==> src/rtl/sync_frame_pkg.sv <==
// Shared definitions for the 11011 sync framing transmitter and its matching detector.
// The sync word and its length are shared by both sides of the link.
package sync_frame_pkg;

   localparam logic [4:0] SYNC_WORD = 5'b11011;
   localparam int         SYNC_LEN  = 5;

   typedef enum logic [2:0] {
      ST_IDLE,
      ST_SYNC,
      ST_DATA,
      ST_PAR,
      ST_GAP
   } state_t;

   function automatic logic sync_bit(input logic [2:0] idx);
      return SYNC_WORD[idx];
   endfunction

endpackage

==> src/rtl/sync_frame_piso.sv <==
// Parallel-load, MSB-first shift register holding the payload of the frame in flight.
module sync_frame_piso #(
   parameter int W = 8
) (
   input  logic         clk,
   input  logic         rst,
   input  logic         load,
   input  logic         shift,
   input  logic [W-1:0] din,
   output logic         msb
);

   logic [W-1:0] sr_q;
   logic [W-1:0] sr_d;

   always_comb begin
      sr_d = sr_q;
      if (load) begin
         sr_d = din;
      end else if (shift) begin
         sr_d = sr_q << 1;
      end
   end

   always_ff @(posedge clk or posedge rst) begin
      if (rst) begin
         sr_q <= '0;
      end else begin
         sr_q <= sr_d;
      end
   end

   assign msb = sr_q[W-1];

endmodule

==> src/rtl/sync_frame_tx.sv <==
// Serial framing transmitter: sync word 11011, payload MSB first, optional even parity, zero guard gap.
// Define SYNC_FRAME_TX_PARITY_EN to append the even-parity bit after the payload.
module sync_frame_tx
   import sync_frame_pkg::*;
#(
   parameter int DATA_W  = 8,
   parameter int GAP_LEN = 2
) (
   input  logic              clk,
   input  logic              rst,
   input  logic              in_valid,
   output logic              in_ready,
   input  logic [DATA_W-1:0] in_data,
   output logic              tx_bit,
   output logic              tx_active
);

   // Handshake: a word is taken on any rising edge where in_valid && in_ready;
   // in_ready is high only in IDLE and never while rst is asserted.

   localparam int MAX_DG = (DATA_W > GAP_LEN) ? DATA_W : GAP_LEN;
   localparam int MAX_N  = (MAX_DG > SYNC_LEN) ? MAX_DG : SYNC_LEN;
   localparam int CNT_W  = $clog2(MAX_N + 1);

   localparam logic [CNT_W-1:0] CNT_ONE   = CNT_W'(1);
   localparam logic [CNT_W-1:0] SYNC_LAST = CNT_W'(SYNC_LEN - 1);
   localparam logic [CNT_W-1:0] DATA_LAST = CNT_W'(DATA_W - 1);
   localparam logic [CNT_W-1:0] GAP_LAST  = CNT_W'((GAP_LEN > 0) ? GAP_LEN - 1 : 0);

   state_t           state_q, state_d;
   logic [CNT_W-1:0] cnt_q, cnt_d;
   logic             tx_bit_q, tx_bit_d;
   logic             tx_active_q, tx_active_d;
   logic             accept;
   logic             load;
   logic             shift;
   logic             piso_msb;

`ifdef SYNC_FRAME_TX_PARITY_EN
   logic par_q, par_d;

   always_comb begin
      par_d = par_q;
      if (accept) begin
         par_d = ^in_data;
      end
   end

   always_ff @(posedge clk or posedge rst) begin
      if (rst) begin
         par_q <= 1'b0;
      end else begin
         par_q <= par_d;
      end
   end
`endif

   assign in_ready = (state_q == ST_IDLE) && !rst;
   assign accept   = in_valid && in_ready;

   // Outputs are registered: each branch computes the bit that goes on the
   // line during the state/count being entered, so cnt_q indexes what is next.
   always_comb begin
      state_d     = state_q;
      cnt_d       = cnt_q;
      tx_bit_d    = 1'b0;
      tx_active_d = 1'b0;
      load        = 1'b0;
      shift       = 1'b0;
      case (state_q)
         ST_IDLE: begin
            if (accept) begin
               state_d     = ST_SYNC;
               cnt_d       = SYNC_LAST;
               tx_bit_d    = SYNC_WORD[SYNC_LEN-1];
               tx_active_d = 1'b1;
               load        = 1'b1;
            end
         end
         ST_SYNC: begin
            tx_active_d = 1'b1;
            if (cnt_q != '0) begin
               cnt_d    = cnt_q - CNT_ONE;
               tx_bit_d = sync_bit(cnt_q[2:0] - 3'd1);
            end else begin
               state_d  = ST_DATA;
               cnt_d    = DATA_LAST;
               tx_bit_d = piso_msb;
               shift    = 1'b1;
            end
         end
         ST_DATA: begin
            if (cnt_q != '0) begin
               cnt_d       = cnt_q - CNT_ONE;
               tx_bit_d    = piso_msb;
               tx_active_d = 1'b1;
               shift       = 1'b1;
            end else begin
`ifdef SYNC_FRAME_TX_PARITY_EN
               state_d     = ST_PAR;
               tx_bit_d    = par_q;
               tx_active_d = 1'b1;
`else
               if (GAP_LEN > 0) begin
                  state_d = ST_GAP;
                  cnt_d   = GAP_LAST;
               end else begin
                  state_d = ST_IDLE;
               end
`endif
            end
         end
`ifdef SYNC_FRAME_TX_PARITY_EN
         ST_PAR: begin
            if (GAP_LEN > 0) begin
               state_d = ST_GAP;
               cnt_d   = GAP_LAST;
            end else begin
               state_d = ST_IDLE;
            end
         end
`endif
         ST_GAP: begin
            if (cnt_q != '0) begin
               cnt_d = cnt_q - CNT_ONE;
            end else begin
               state_d = ST_IDLE;
            end
         end
         default: begin
            state_d = ST_IDLE;
            cnt_d   = '0;
         end
      endcase
   end

   always_ff @(posedge clk or posedge rst) begin
      if (rst) begin
         state_q     <= ST_IDLE;
         cnt_q       <= '0;
         tx_bit_q    <= 1'b0;
         tx_active_q <= 1'b0;
      end else begin
         state_q     <= state_d;
         cnt_q       <= cnt_d;
         tx_bit_q    <= tx_bit_d;
         tx_active_q <= tx_active_d;
      end
   end

   sync_frame_piso #(
      .W(DATA_W)
   ) u_piso (
      .clk  (clk),
      .rst  (rst),
      .load (load),
      .shift(shift),
      .din  (in_data),
      .msb  (piso_msb)
   );

   assign tx_bit    = tx_bit_q;
   assign tx_active = tx_active_q;

endmodule

==> config.mk <==
export PLATFORM = ihp-sg13g2
export DESIGN_NAME = sync_frame_tx
export DESIGN_NICKNAME = d
export VERILOG_FILES = /design/src/rtl/sync_frame_pkg.sv /design/src/rtl/sync_frame_piso.sv /design/src/rtl/sync_frame_tx.sv
export SDC_FILE = /design/constraint.sdc
export NUM_CORES = 1
export LEC_CHECK = 0
export BUFFER_PORTS_ARGS = -buffer_cell sg13g2_buf_4
export CORE_MARGIN = 20
export CORE_UTILIZATION = 45
export DETAILED_ROUTE_END_ITERATION = 10
export PLACE_DENSITY_LB_ADDON = 0.2
export REMOVE_ABC_BUFFERS = 1
export SETUP_SLACK_MARGIN = 0.4
export SLEW_MARGIN = 20
export SYNTH_ARGS = -nofsm -noshare
export SYNTH_HDL_FRONTEND = slang
export SYNTH_SLANG_ARGS = --single-unit
==> constraint.sdc <==
create_clock -name clk -period 1.2 [get_ports clk]
set_clock_uncertainty 0.1 [all_clocks]
set_input_delay 0.3 -clock clk [delete_from_list [all_inputs] [get_ports clk]]
set_output_delay 0.3 -clock clk [all_outputs]
set_load 0.05 [all_outputs]
==> results of run 1 <==
stage by stage:
step | hold WS, ns | utilization, % | worst slack [ns] | power [uW] | TNS [ns]
finish | 0.175 | 66.6 | -0.000970 | 2790 | -0.000970
global route | 0.158 | 66.6 | -0.0421 | 2950 | -0.303
CTS | 0.168 | 63.7 | 0.0419 | 2590 | 0
detailed placement | 0.189 | 57.3 | 0.0167 | 2200 | 0
global placement | 0.185 | 57.3 | 0.0394 | 2170 | 0
floorplan | 0.170 | - | -0.696 | 1900 | -7.41
layout by cell type (no fill, tap or decap), types with 2 or more instances in the layout:
cell / netlist / final
nand3_1: 3 / 3
nor2_2: 0 / 2
buf_4: 0 / 11
a22oi_1: 11 / 11
nor2_1: 7 / 5
a21oi_2: 0 / 2
dfrbpq_2: 0 / 6
and2_1: 2 / 2
o21ai_1: 12 / 12
nand2_1: 6 / 3
buf_8: 1 / 6
buf_2: 3 / 15
a21oi_1: 11 / 9
dfrbpq_1: 17 / 11
nor2b_1: 12 / 10
nor2b_2: 0 / 2
nand2b_1: 4 / 4
nand2_2: 0 / 3
a21o_1: 3 / 3
mux2_2: 0 / 2
inv_1: 10 / 12
nor4_2: 1 / 2
buf_1: 3 / 19
a221oi_1: 2 / 2
cells by family after synthesis:
logic type | count (synthesis)
compound gates | 39
xor+xnor | 1
buf+inv | 17
flops | 17
mux | 3
simple gates | 40
cell type report:
cell class              count  area (um^2)
multi-input cells          83          882
flip-flops and latches     17          844
fillers                   175         1190
clock buffers               5         45.4
repair buffers             46          530
inverters                  10         56.2
clock inverters             3         16.3
state kept, by name (all words and copies together) (netlist names):
name         cells
tx_bit           1
tx_active        1
state_q          3
u_piso.sr_q      8
cnt_q            4
per-layer routing:
| layer | vias up | wire (um) | global-route usage [%] |
|---|---|---|---|
| Metal3 | 20 | 1510 | 7.32 |
| Metal4 | 0 | 107 | 0 |
| Metal1 | 510 | - | - |
| Metal2 | 452 | 2050 | 13.4 |
| Metal5 | - | 0 | 0 |
cells in the mapped netlist:
cell type and n:
a22oi_1 11, a21oi_1 11, xor2_1 1, o21ai_1 12, or2_2 1, or4_2 1
buf_8 1, or2_1 1, nor4_1 1, buf_1 3, nor2b_1 12, a221oi_1 2
nand2_1 6, nand3_1 3, nor4_2 1, inv_1 10, nand2b_1 4, mux2_1 3
nor2_1 7, buf_2 3, or3_1 1, and2_1 2, dfrbpq_1 17, a21o_1 3
power by group through the flow:
stage	sequential, uW	clock (uW)	combinational (uW)
after floorplan	1270	0	624
after global placement	1200	0	971
after detailed placement	1220	0	983
after CTS	1210	238	1150
after global routing	1220	257	1470
final	1200	233	1350
tightest hold or removal path, stage by stage:
cell and delay, ns:
buf_4 0.05, inv_1 0.03, a22oi_1 0.05
what timing repair did:
item	4_1_cts	5_1_grt
setup buffers	13	3
endpoints found under the setup margin	20	20
pin swaps	7	8
resized for setup	18	14
final timing paths:
check                          startpoint        endpoint  slack (ns)
min in group asynchronous             rst      state_q[1]        0.30
setup reg to reg                 cnt_q[1]        cnt_q[0]      -0.001
max in group asynchronous             rst        cnt_q[3]        0.50
setup / recovery                 cnt_q[1]        cnt_q[0]      -0.001
hold reg to reg            u_piso.sr_q[1]  u_piso.sr_q[1]        0.21
hold / removal                 in_data[5]  u_piso.sr_q[5]        0.18
==> metrics.md, run 1 <==
| Metric | Value |
|---|---|
| Distinct cells, synth | `24` |
| Logic pwr share | `48.5%` |
| Sequential power share | `43.1%` |
| IO buf count | `13` |
| First drt pass iteration count | `4` |
| CTS Hold Bufs | `0` |
| CTS tree | `built` |
| Die Area | `10,600 um^2` |
| CTS root buf | `buf_2` |
| RSZ-0062 raised after global routing | `true` |
| Final HPWL DP | `2400 um` |
| Seq/Total Area, Yosys | `46.5%` |
| Total CTS buffers | `5` |
| Worst Hold Depth | `3` |
| Fmax | `between 800 and 900 MHz` |
| Routed Antenna Nets | `0` |
| Reg clk slew, reported paths | `0.07 ns` |
| Compound-Gate Fraction of Synth Area | `22.1%` |
| GPL Wtd Cong | `0.478` |
| Max-fanout violation count | `0` |
| Final min period | `1.20 ns` |
| Largest family of logic cells by synthesized area | `compound AO/OA/AOI/OAI gates` |
| Design area | `2370 um^2` |
| Via density | `5.99` |
| Crit share post-route | `100%` |
| Die span in x | `between 100 and 150 um` |
| Clock power share | `around 8.3%` |
| Number of global-route vias before repair | `980` |
| Critical path's top delay family | `simple AND/OR/NAND/NOR gates` |
| Avg Inst Size Synth | `approximately 15 um^2` |
| P_sw | `890 uW` |
| GRT Total Usage | `4.98%` |
| Global route overflow | `0` |
| Drt wl/cell | `22.4 um` |
| Core ar. | `3570 um^2` |
| Failing checks | `negative setup slack` |
| XOR/XNOR Fraction of Synth Area | `0.811%` |
| Worst Max-Slew Pin Slew | `0.162 ns` |
| WP buf/inv | `2` |
| Placed inst area | `between 2000 and 2500 um^2` |
| Final wirelength | `3670 um` |
| Clk Latency, worst-skew pair | `around 0.20 ns` |
| Die Ht | `roughly 100 um` |
| Worst path slowest cell | `or4_2` |
| Max stage delay on crit path | `0.26 ns` |
| Layout cell share with drive strength beyond 1 | `32.9%` |
| Final setup vio count | `1` |
| R2R cell count | `6` |
| Top cells by area, synth | `dfrbpq_1, a22oi_1, nor2b_1` |
| Final Hold Vio Count | `0` |
| PD cells | `1180 nW/um^2` |
| Setup ws final | `-0.000970 ns` |
| DRT iter0 DRCs | `107` |
| Relative slew slack | `93.5%` |
| Worst Path Required | `1.17 ns` |
| First-pass GRT wire length | `around 5700 um` |
| Max cap viols | `0` |
| Crit Path Max Fanout | `4` |
| Synthesized area | `between 1500 and 2000 um^2` |
| Nets@finish | `around 170` |
| Switching Share | `31.9%` |
| Initial Utilization | `50.2%` |
| Mux contribution to synthesized area | `approximately 3%` |
| Fin. max-slew vios | `0` |
| Outcome | `complete, but fails checks` |
| Worst EP arrival | `1.17 ns` |
| FF+latch count, synth | `17` |
| Maximum vdd drop | `roughly 12 mV` |
| P_int | `1900 uW` |
| Leak | `0.0928 uW` |
| Yosys warns | `1` |
| Remaining DRCs | `0` |
| Gate Count Post-Synth | `117` |
| Post-synthesis simple-gate area fraction | `approximately a fifth` |
| Vias | `982` |
| Initial antenna violation count | `0` |
| I/O pins | `14` |
| Worst path depth | `6` |
| Cell taking the most area after synthesis | `dfrbpq_1` |
| Crit. End Element | `register` |
| Clock tree buffer depth | `2` |
| Clock sink count | `17` |
| Worst-path cell chain | `or4_2, a221oi_1, buf_2, buf_8, nand2_2, o21ai_1` |
| H-tree levels | `2` |
| Setup crit start kind | `register` |
| Hold WC Path Type | `primary input to register` |
| N_taps | `0` |
| Finished Layout Cells | `164` |
| Diode count | `0` |
| Largest net degree at the start of global routing | `9` |
| Top-area cell type share of the netlist area | `46.5%` |
| FP Rows | `15` |
| Area growth from synthesis to layout | `32.5%` |
| Post-Place Cells | `140` |
| Crit path kind | `register to register` |
(Power assumes the default switching activity.)
==> run 2, diff against run 1 <==
CELL_PAD_IN_SITES_DETAIL_PLACEMENT = 0   (was not set)
CELL_PAD_IN_SITES_GLOBAL_PLACEMENT = 1   (was not set)
CORE_UTILIZATION = 40   (was 45)
==> run 2 against run 1 <==
Against the previous run: the run now ends clean; critical path depth decreased by 4; first-iteration DRC count is 51% lower; combinational power fell by 3%; critical path type is now register to primary output.
==> metrics.md, run 2 (synthesis results as in run 1) <==
| Metric | Value |
|---|---|
| Final min period | `1.18 ns` |
| Die Ht | `107 um` |
| Core ar. | `4040 um^2` |
| Layout cell share with drive strength beyond 1 | `between 30% and 40%` |
| Switching Share | `between 30% and 40%` |
| Worst Path Required | `0.80 ns` |
| Nets@finish | `172` |
| Max cap viols | `0` |
| CTS tree | `built` |
| Remaining DRCs | `0` |
| Clock sink count | `17` |
| FP Rows | `16` |
| Worst Max-Slew Pin Slew | `0.221 ns` |
| Total CTS buffers | `5` |
| H-tree levels | `2` |
| Logic pwr share | `around 48%` |
| Final Hold Vio Count | `0` |
| PD cells | `1150 nW/um^2` |
| First-pass GRT wire length | `a little under 6000 um` |
| Leak | `~0.12 uW` |
| Maximum vdd drop | `a little under 9 mV` |
| Clock power share | `around 8.2%` |
| Global route overflow | `0` |
| Most frequent cells in the layout | `buf_1, inv_1, buf_2` |
| Initial antenna violation count | `0` |
| Initial Utilization | `44.4%` |
| DRT iter0 DRCs | `52` |
| Worst EP arrival | `0.78 ns` |
| CTS Hold Bufs | `0` |
| Routed Antenna Nets | `0` |
| Final wirelength | `approximately 3400 um` |
| Fmax | `between 800 and 900 MHz` |
| Crit share post-route | `a little over nine tenths` |
| Clk Latency, worst-skew pair | `0.20 ns` |
| Clock tree buffer depth | `2` |
| Max reg flops | `8` |
| P_sw | `881 uW` |
| Crit. End Element | `primary output` |
| Setup TNS | `0 ns` |
| Fill count | `210` |
| Crit path kind | `register to primary output` |
| Vias | `about 980` |
| Setup ws final | `0.0151 ns` |
| Largest net degree at the start of global routing | `9` |
| Routed length on Metal4 | `121 um` |
| Hold WC Path Type | `primary input to register` |
| IO buf count | `13` |
| Max-fanout violation count | `0` |
| N_taps | `0` |
| Final setup vio count | `0` |
| Biggest regs | `u_piso.sr_q: 8 flops, cnt_q: 4 flops, state_q: 3 flops` |
| Die Area | `11,400 um^2` |
| GPL Wtd Cong | `0.488` |
| Metal3 wire length | `1540 um` |
| Reg clk slew, reported paths | `0.07 ns` |
| Diode count | `0` |
| Most common cell after layout, fill and taps aside | `buf_1` |
| P_int | `1870 uW` |
| First drt pass iteration count | `4` |
| GRT Total Usage | `between 4 and 5%` |
| Sequential power share | `44.2%` |
| Outcome | `complete, no violations` |
| I/O pins | `14` |
| Crit Path Max Fanout | `3` |
| Drt wl/cell | `around 21 um` |
| Setup crit start kind | `register` |
| DRT Metal2 WL | `roughly 1800 um` |
| Via density | `~6.0` |
| RSZ-0062 raised after global routing | `true` |
| CTS root buf | `buf_2` |
| Post-Place Worst Slack | `-0.0687 ns` |
| Die span in x | `107 um` |
| Top reg by flops | `u_piso.sr_q` |
| Fin. max-slew vios | `0` |
| Relative slew slack | `91.2%` |
| Number of global-route vias before repair | `a little over 1,000` |
| Area growth from synthesis to layout | `33.2%` |
| Final HPWL DP | `2400 um` |
-- run 2: layer usage --
metal / part of all wire (%) / global-route usage [%] / vias up
Metal1: - / - / 510
Metal4: 3.5 / 0 / 0
Metal2: 52 / 11.9 / 443
Metal3: 45 / 7.51 / 25
Metal5: 0 / 0 / -
-- run 2: worst paths after layout --
| check | from | end | cells after the start | slack (ns) |
|---|---|---|---|---|
| max | state_q[1] | in_ready | 2 | 0.02 |
| min | in_data[0] | u_piso.sr_q[0] | 3 | 0.16 |
| max reg2reg | state_q[1] | u_piso.sr_q[3] | 6 | 0.03 |
| min reg2reg | u_piso.sr_q[2] | u_piso.sr_q[2] | 2 | 0.21 |
| max in group asynchronous | rst | u_piso.sr_q[6] | 3 | 0.51 |
| min in group asynchronous | rst | u_piso.sr_q[0] | 2 | 0.27 |
-- run 2: power groups by stage --
stage               combinational [uW]  clock (uW)  sequential [uW]
floorplan                          624           0             1270
detailed placement                1020           0             1210
CTS                               1190         229             1210
finish                            1310         226             1220
global placement                  1010           0             1200
global route                      1440         253             1230
-- run 2: area by class of cell --
| class | count | area, um^2 | share of cell area (%) |
|---|---|---|---|
| multi-input cells | 83 | 905 | 37.9 |
| flip-flops and latches | 17 | 844 | 35.4 |
| repair buffers | 44 | 521 | 21.8 |
| inverters | 10 | 54.4 | 2.28 |
| clock buffers | 5 | 45.4 | 1.90 |
| clock inverters | 3 | 16.3 | 0.684 |
-- run 2: metrics by stage --
stage	hold WS [ns]	area (um^2)	utilization (%)	power [uW]	instances
global placement	0.184	2060	51.1	2210	143
floorplan	0.170	1720	-	1900	110
detailed placement	0.192	2060	51.1	2230	143
CTS	0.151	2300	56.9	2630	160
global route	0.155	2390	59.1	2930	162
finish	0.157	2390	59.1	2750	162
-- run 2: what timing repair did --
item                                    in CTS  in global routing
gates cloned                                 0                  0
endpoints found under the setup margin      20                 20
gates resized for setup                     24                 12
setup buffers                                9                  2
pin swaps                                   21                 12
-- run 2: critical path, cell delays in order, from the launching register on --
cell      delay [ns]
dfrbpq_2        0.21
nor4_2          0.23
buf_8           0.15
==> run 3, diff against run 2 <==
--- a/config.mk
+++ b/config.mk
@@ -7,8 +7,8 @@
 export LEC_CHECK = 0
 export BUFFER_PORTS_ARGS = -buffer_cell sg13g2_buf_4
-export CELL_PAD_IN_SITES_DETAIL_PLACEMENT = 0
-export CELL_PAD_IN_SITES_GLOBAL_PLACEMENT = 1
+export CELL_PAD_IN_SITES_DETAIL_PLACEMENT = 1
+export CELL_PAD_IN_SITES_GLOBAL_PLACEMENT = 2
 export CORE_MARGIN = 20
-export CORE_UTILIZATION = 40
+export CORE_UTILIZATION = 33
 export DETAILED_ROUTE_END_ITERATION = 10
 export PLACE_DENSITY_LB_ADDON = 0.2
==> constraint.sdc (replaced) <==
create_clock -name clk -period 1.2 [get_ports clk]
set_clock_uncertainty 0.1 [all_clocks]
set_input_delay 0.12 -clock clk [delete_from_list [all_inputs] [get_ports clk]]
set_output_delay 0.12 -clock clk [all_outputs]
set_load 0.05 [all_outputs]
==> run 3 against run 2 <==
Against the previous run: clock-buffer cell count is the same; largest cell class unchanged; sequential power is essentially flat; cell count grew 1.9%.
==> metrics.md, run 3 (synthesis results as in run 1) <==
| Metric | Value |
|---|---|
| Outcome | `complete, no violations` |
| Crit. End Element | `register` |
| Worst Hold Depth | `3` |
| Die Ht | `114 um` |
| R2R Path Start | `cnt_q[0]` |
| Initial Utilization | `roughly 36%` |
| R2R cell count | `6` |
| Hold WC Path Type | `primary input to register` |
| Max-fanout violation count | `0` |
| Setup crit start kind | `register` |
| Crit path launch | `cnt_q[0]` |
| Vias | `974` |
| Clk Latency, worst-skew pair | `0.19 ns` |
| Total CTS buffers | `5` |
| Worst Path Required | `1.18 ns` |
| Clock tree buffer depth | `2` |
| Nets@finish | `roughly 180` |
| PD cells | `1170 nW/um^2` |
| Top reg by flops | `u_piso.sr_q` |
| Worst EP arrival | `1.13 ns` |
| Max reg flops | `8` |
| H-tree levels | `2` |
| Fmax | `868 MHz` |
| Initial antenna violation count | `0` |
| Core ar. | `5000 um^2` |
| First-pass GRT wire length | `between 6000 and 7000 um` |
| N_taps | `0` |
| Setup TNS | `0 ns` |
| CTS root buf | `buf_4` |
| I/O pins | `14` |
| GRT Total Usage | `4.63%` |
| Leak | `0.161 uW` |
| Relative slew slack | `91.9%` |
| First drt pass iteration count | `4` |
| IO buf count | `13` |
| WHS | `about 0.0015 ns` |
| Drt wl/cell | `about 24 um` |
| Global route overflow | `0` |
| RR Endpoint | `cnt_q[1]` |
| Fin. max-slew vios | `0` |
| Setup ws final | `0.0477 ns` |
| Most frequent cells in the layout | `buf_1, buf_4, inv_1` |
| Max cap viols | `0` |
| Crit share post-route | `96.0%` |
| Via density | `about 5.9` |
| GPL Wtd Cong | `0.482` |
| Final Hold Vio Count | `0` |
| DRT iter0 DRCs | `29` |
| Largest net degree at the start of global routing | `9` |
| Worst Max-Slew Pin Slew | `0.204 ns` |
| Die span in x | `114 um` |
| Crit path kind | `register to register` |
| Diode count | `0` |
| Final setup vio count | `0` |
| Maximum vdd drop | `7.79 mV` |
| Area growth from synthesis to layout | `33.3%` |
| Layout cell share with drive strength beyond 1 | `30.3%` |
| Register Area | `between 800 and 900 um^2` |
| Reg clk slew, reported paths | `roughly 0.040 ns` |
| Die Area | `12,900 um^2` |
| Multi-input logic area | `876 um^2` |
| Most common cell after layout, fill and taps aside | `buf_1` |
| Remaining DRCs | `0` |
| Final wirelength | `3930 um` |
| Power Total | `2780 uW` |
| Biggest regs | `u_piso.sr_q: 8 flops, cnt_q: 4 flops, state_q: 3 flops` |
| Critical path's top delay family | `simple AND/OR/NAND/NOR gates` |
| Final HPWL DP | `2790 um` |
| Number of global-route vias before repair | `1,036` |
| Routed Antenna Nets | `0` |
| Post-Place Worst Slack | `0.0172 ns` |
| WP buf/inv | `2` |
| FP Rows | `18` |
| Max stage delay on crit path | `0.23 ns` |
| Fill count | `360` |
| Worst path slowest cell | `or4_2` |
| Clock sink count | `17` |
| Crit Path Max Fanout | `5` |
| Hold EP | `u_piso.sr_q[3]` |
| R2R setup slack | `0.05 ns` |
| Final min period | `between 1 and 1.5 ns` |
| Hold Startpoint | `in_data[3]` |
| Worst-path cell chain | `buf_1, or4_2, a221oi_1, buf_2, and2_1, or3_1` |
| RSZ-0062 raised after global routing | `true` |
| CTS tree | `built` |
run 3: cell count changes in the layout (fill, tap and decap cells not counted):
cell / change
a21oi_1: +4
nor2_2: -1
buf_2: -2
buf_4: +7
buf_8: -4
nor2_1: +1
dlygate4sd3_1: +3
nand2_1: +1
a21oi_2: -4
nand2_2: -1
buf_1: -1
run 3: routing by layer:
layer | wire length (um) | track usage (%) | up-vias
Metal4 | 46 | 0.0758 | 0
Metal1 | - | - | 514
Metal5 | 0 | 0 | -
Metal2 | 2140 | 11.5 | 448
Metal3 | 1740 | 7.44 | 12
run 3: how the worst max path moves through the flow:
stage	end	slack (ns)	cells after the start
2_1_floorplan	u_piso.sr_q[1]	-0.70	4
3_3_place_gp	u_piso.sr_q[6]	0.03	4
3_5_place_dp	u_piso.sr_q[5]	0.02	4
4_1_cts	u_piso.sr_q[5]	0.08	5
5_1_grt	cnt_q[2]	-0.04	7
6_report	cnt_q[1]	0.05	6
run 3: report_power, final:
| group | internal (uW) | total, uW | switching, uW |
|---|---|---|---|
| Sequential | 1120 | 1220 | 101 |
| Clock | 161 | 308 | 147 |
| Combinational | 614 | 1260 | 641 |
run 3: timing repair:
| item | CTS | global route |
|---|---|---|
| pin swaps | 12 | 6 |
| hold endpoints to repair | 3 | 0 |
| setup endpoints to repair | 18 | 18 |
| hold buffers | 3 | 0 |
| setup buffers | 10 | 3 |
| gates resized for setup | 19 | 4 |
run 3: layout make-up:
| cell class | instances | share of cell area, % |
|---|---|---|
| clock buffer | 5 | 3.04 |
| clock inverter | 3 | 0.684 |
| inverter | 10 | 2.28 |
| multi-input combinational | 83 | 36.7 |
| sequential | 17 | 35.3 |
| timing repair buffer | 47 | 22.0 |
run 3: stage by stage:
stage / cells / cell area, um^2 / utilization (%)
floorplan: 110 / 1720 / -
global placement: 141 / 2050 / 41.0
detailed placement: 141 / 2050 / 41.0
CTS: 162 / 2340 / 46.7
global route: 165 / 2390 / 47.8
finish: 165 / 2390 / 47.8
run 3: tightest hold or removal path, stage by stage:
cell     delay, ns
buf_4         0.06
inv_1         0.03
a22oi_1       0.05
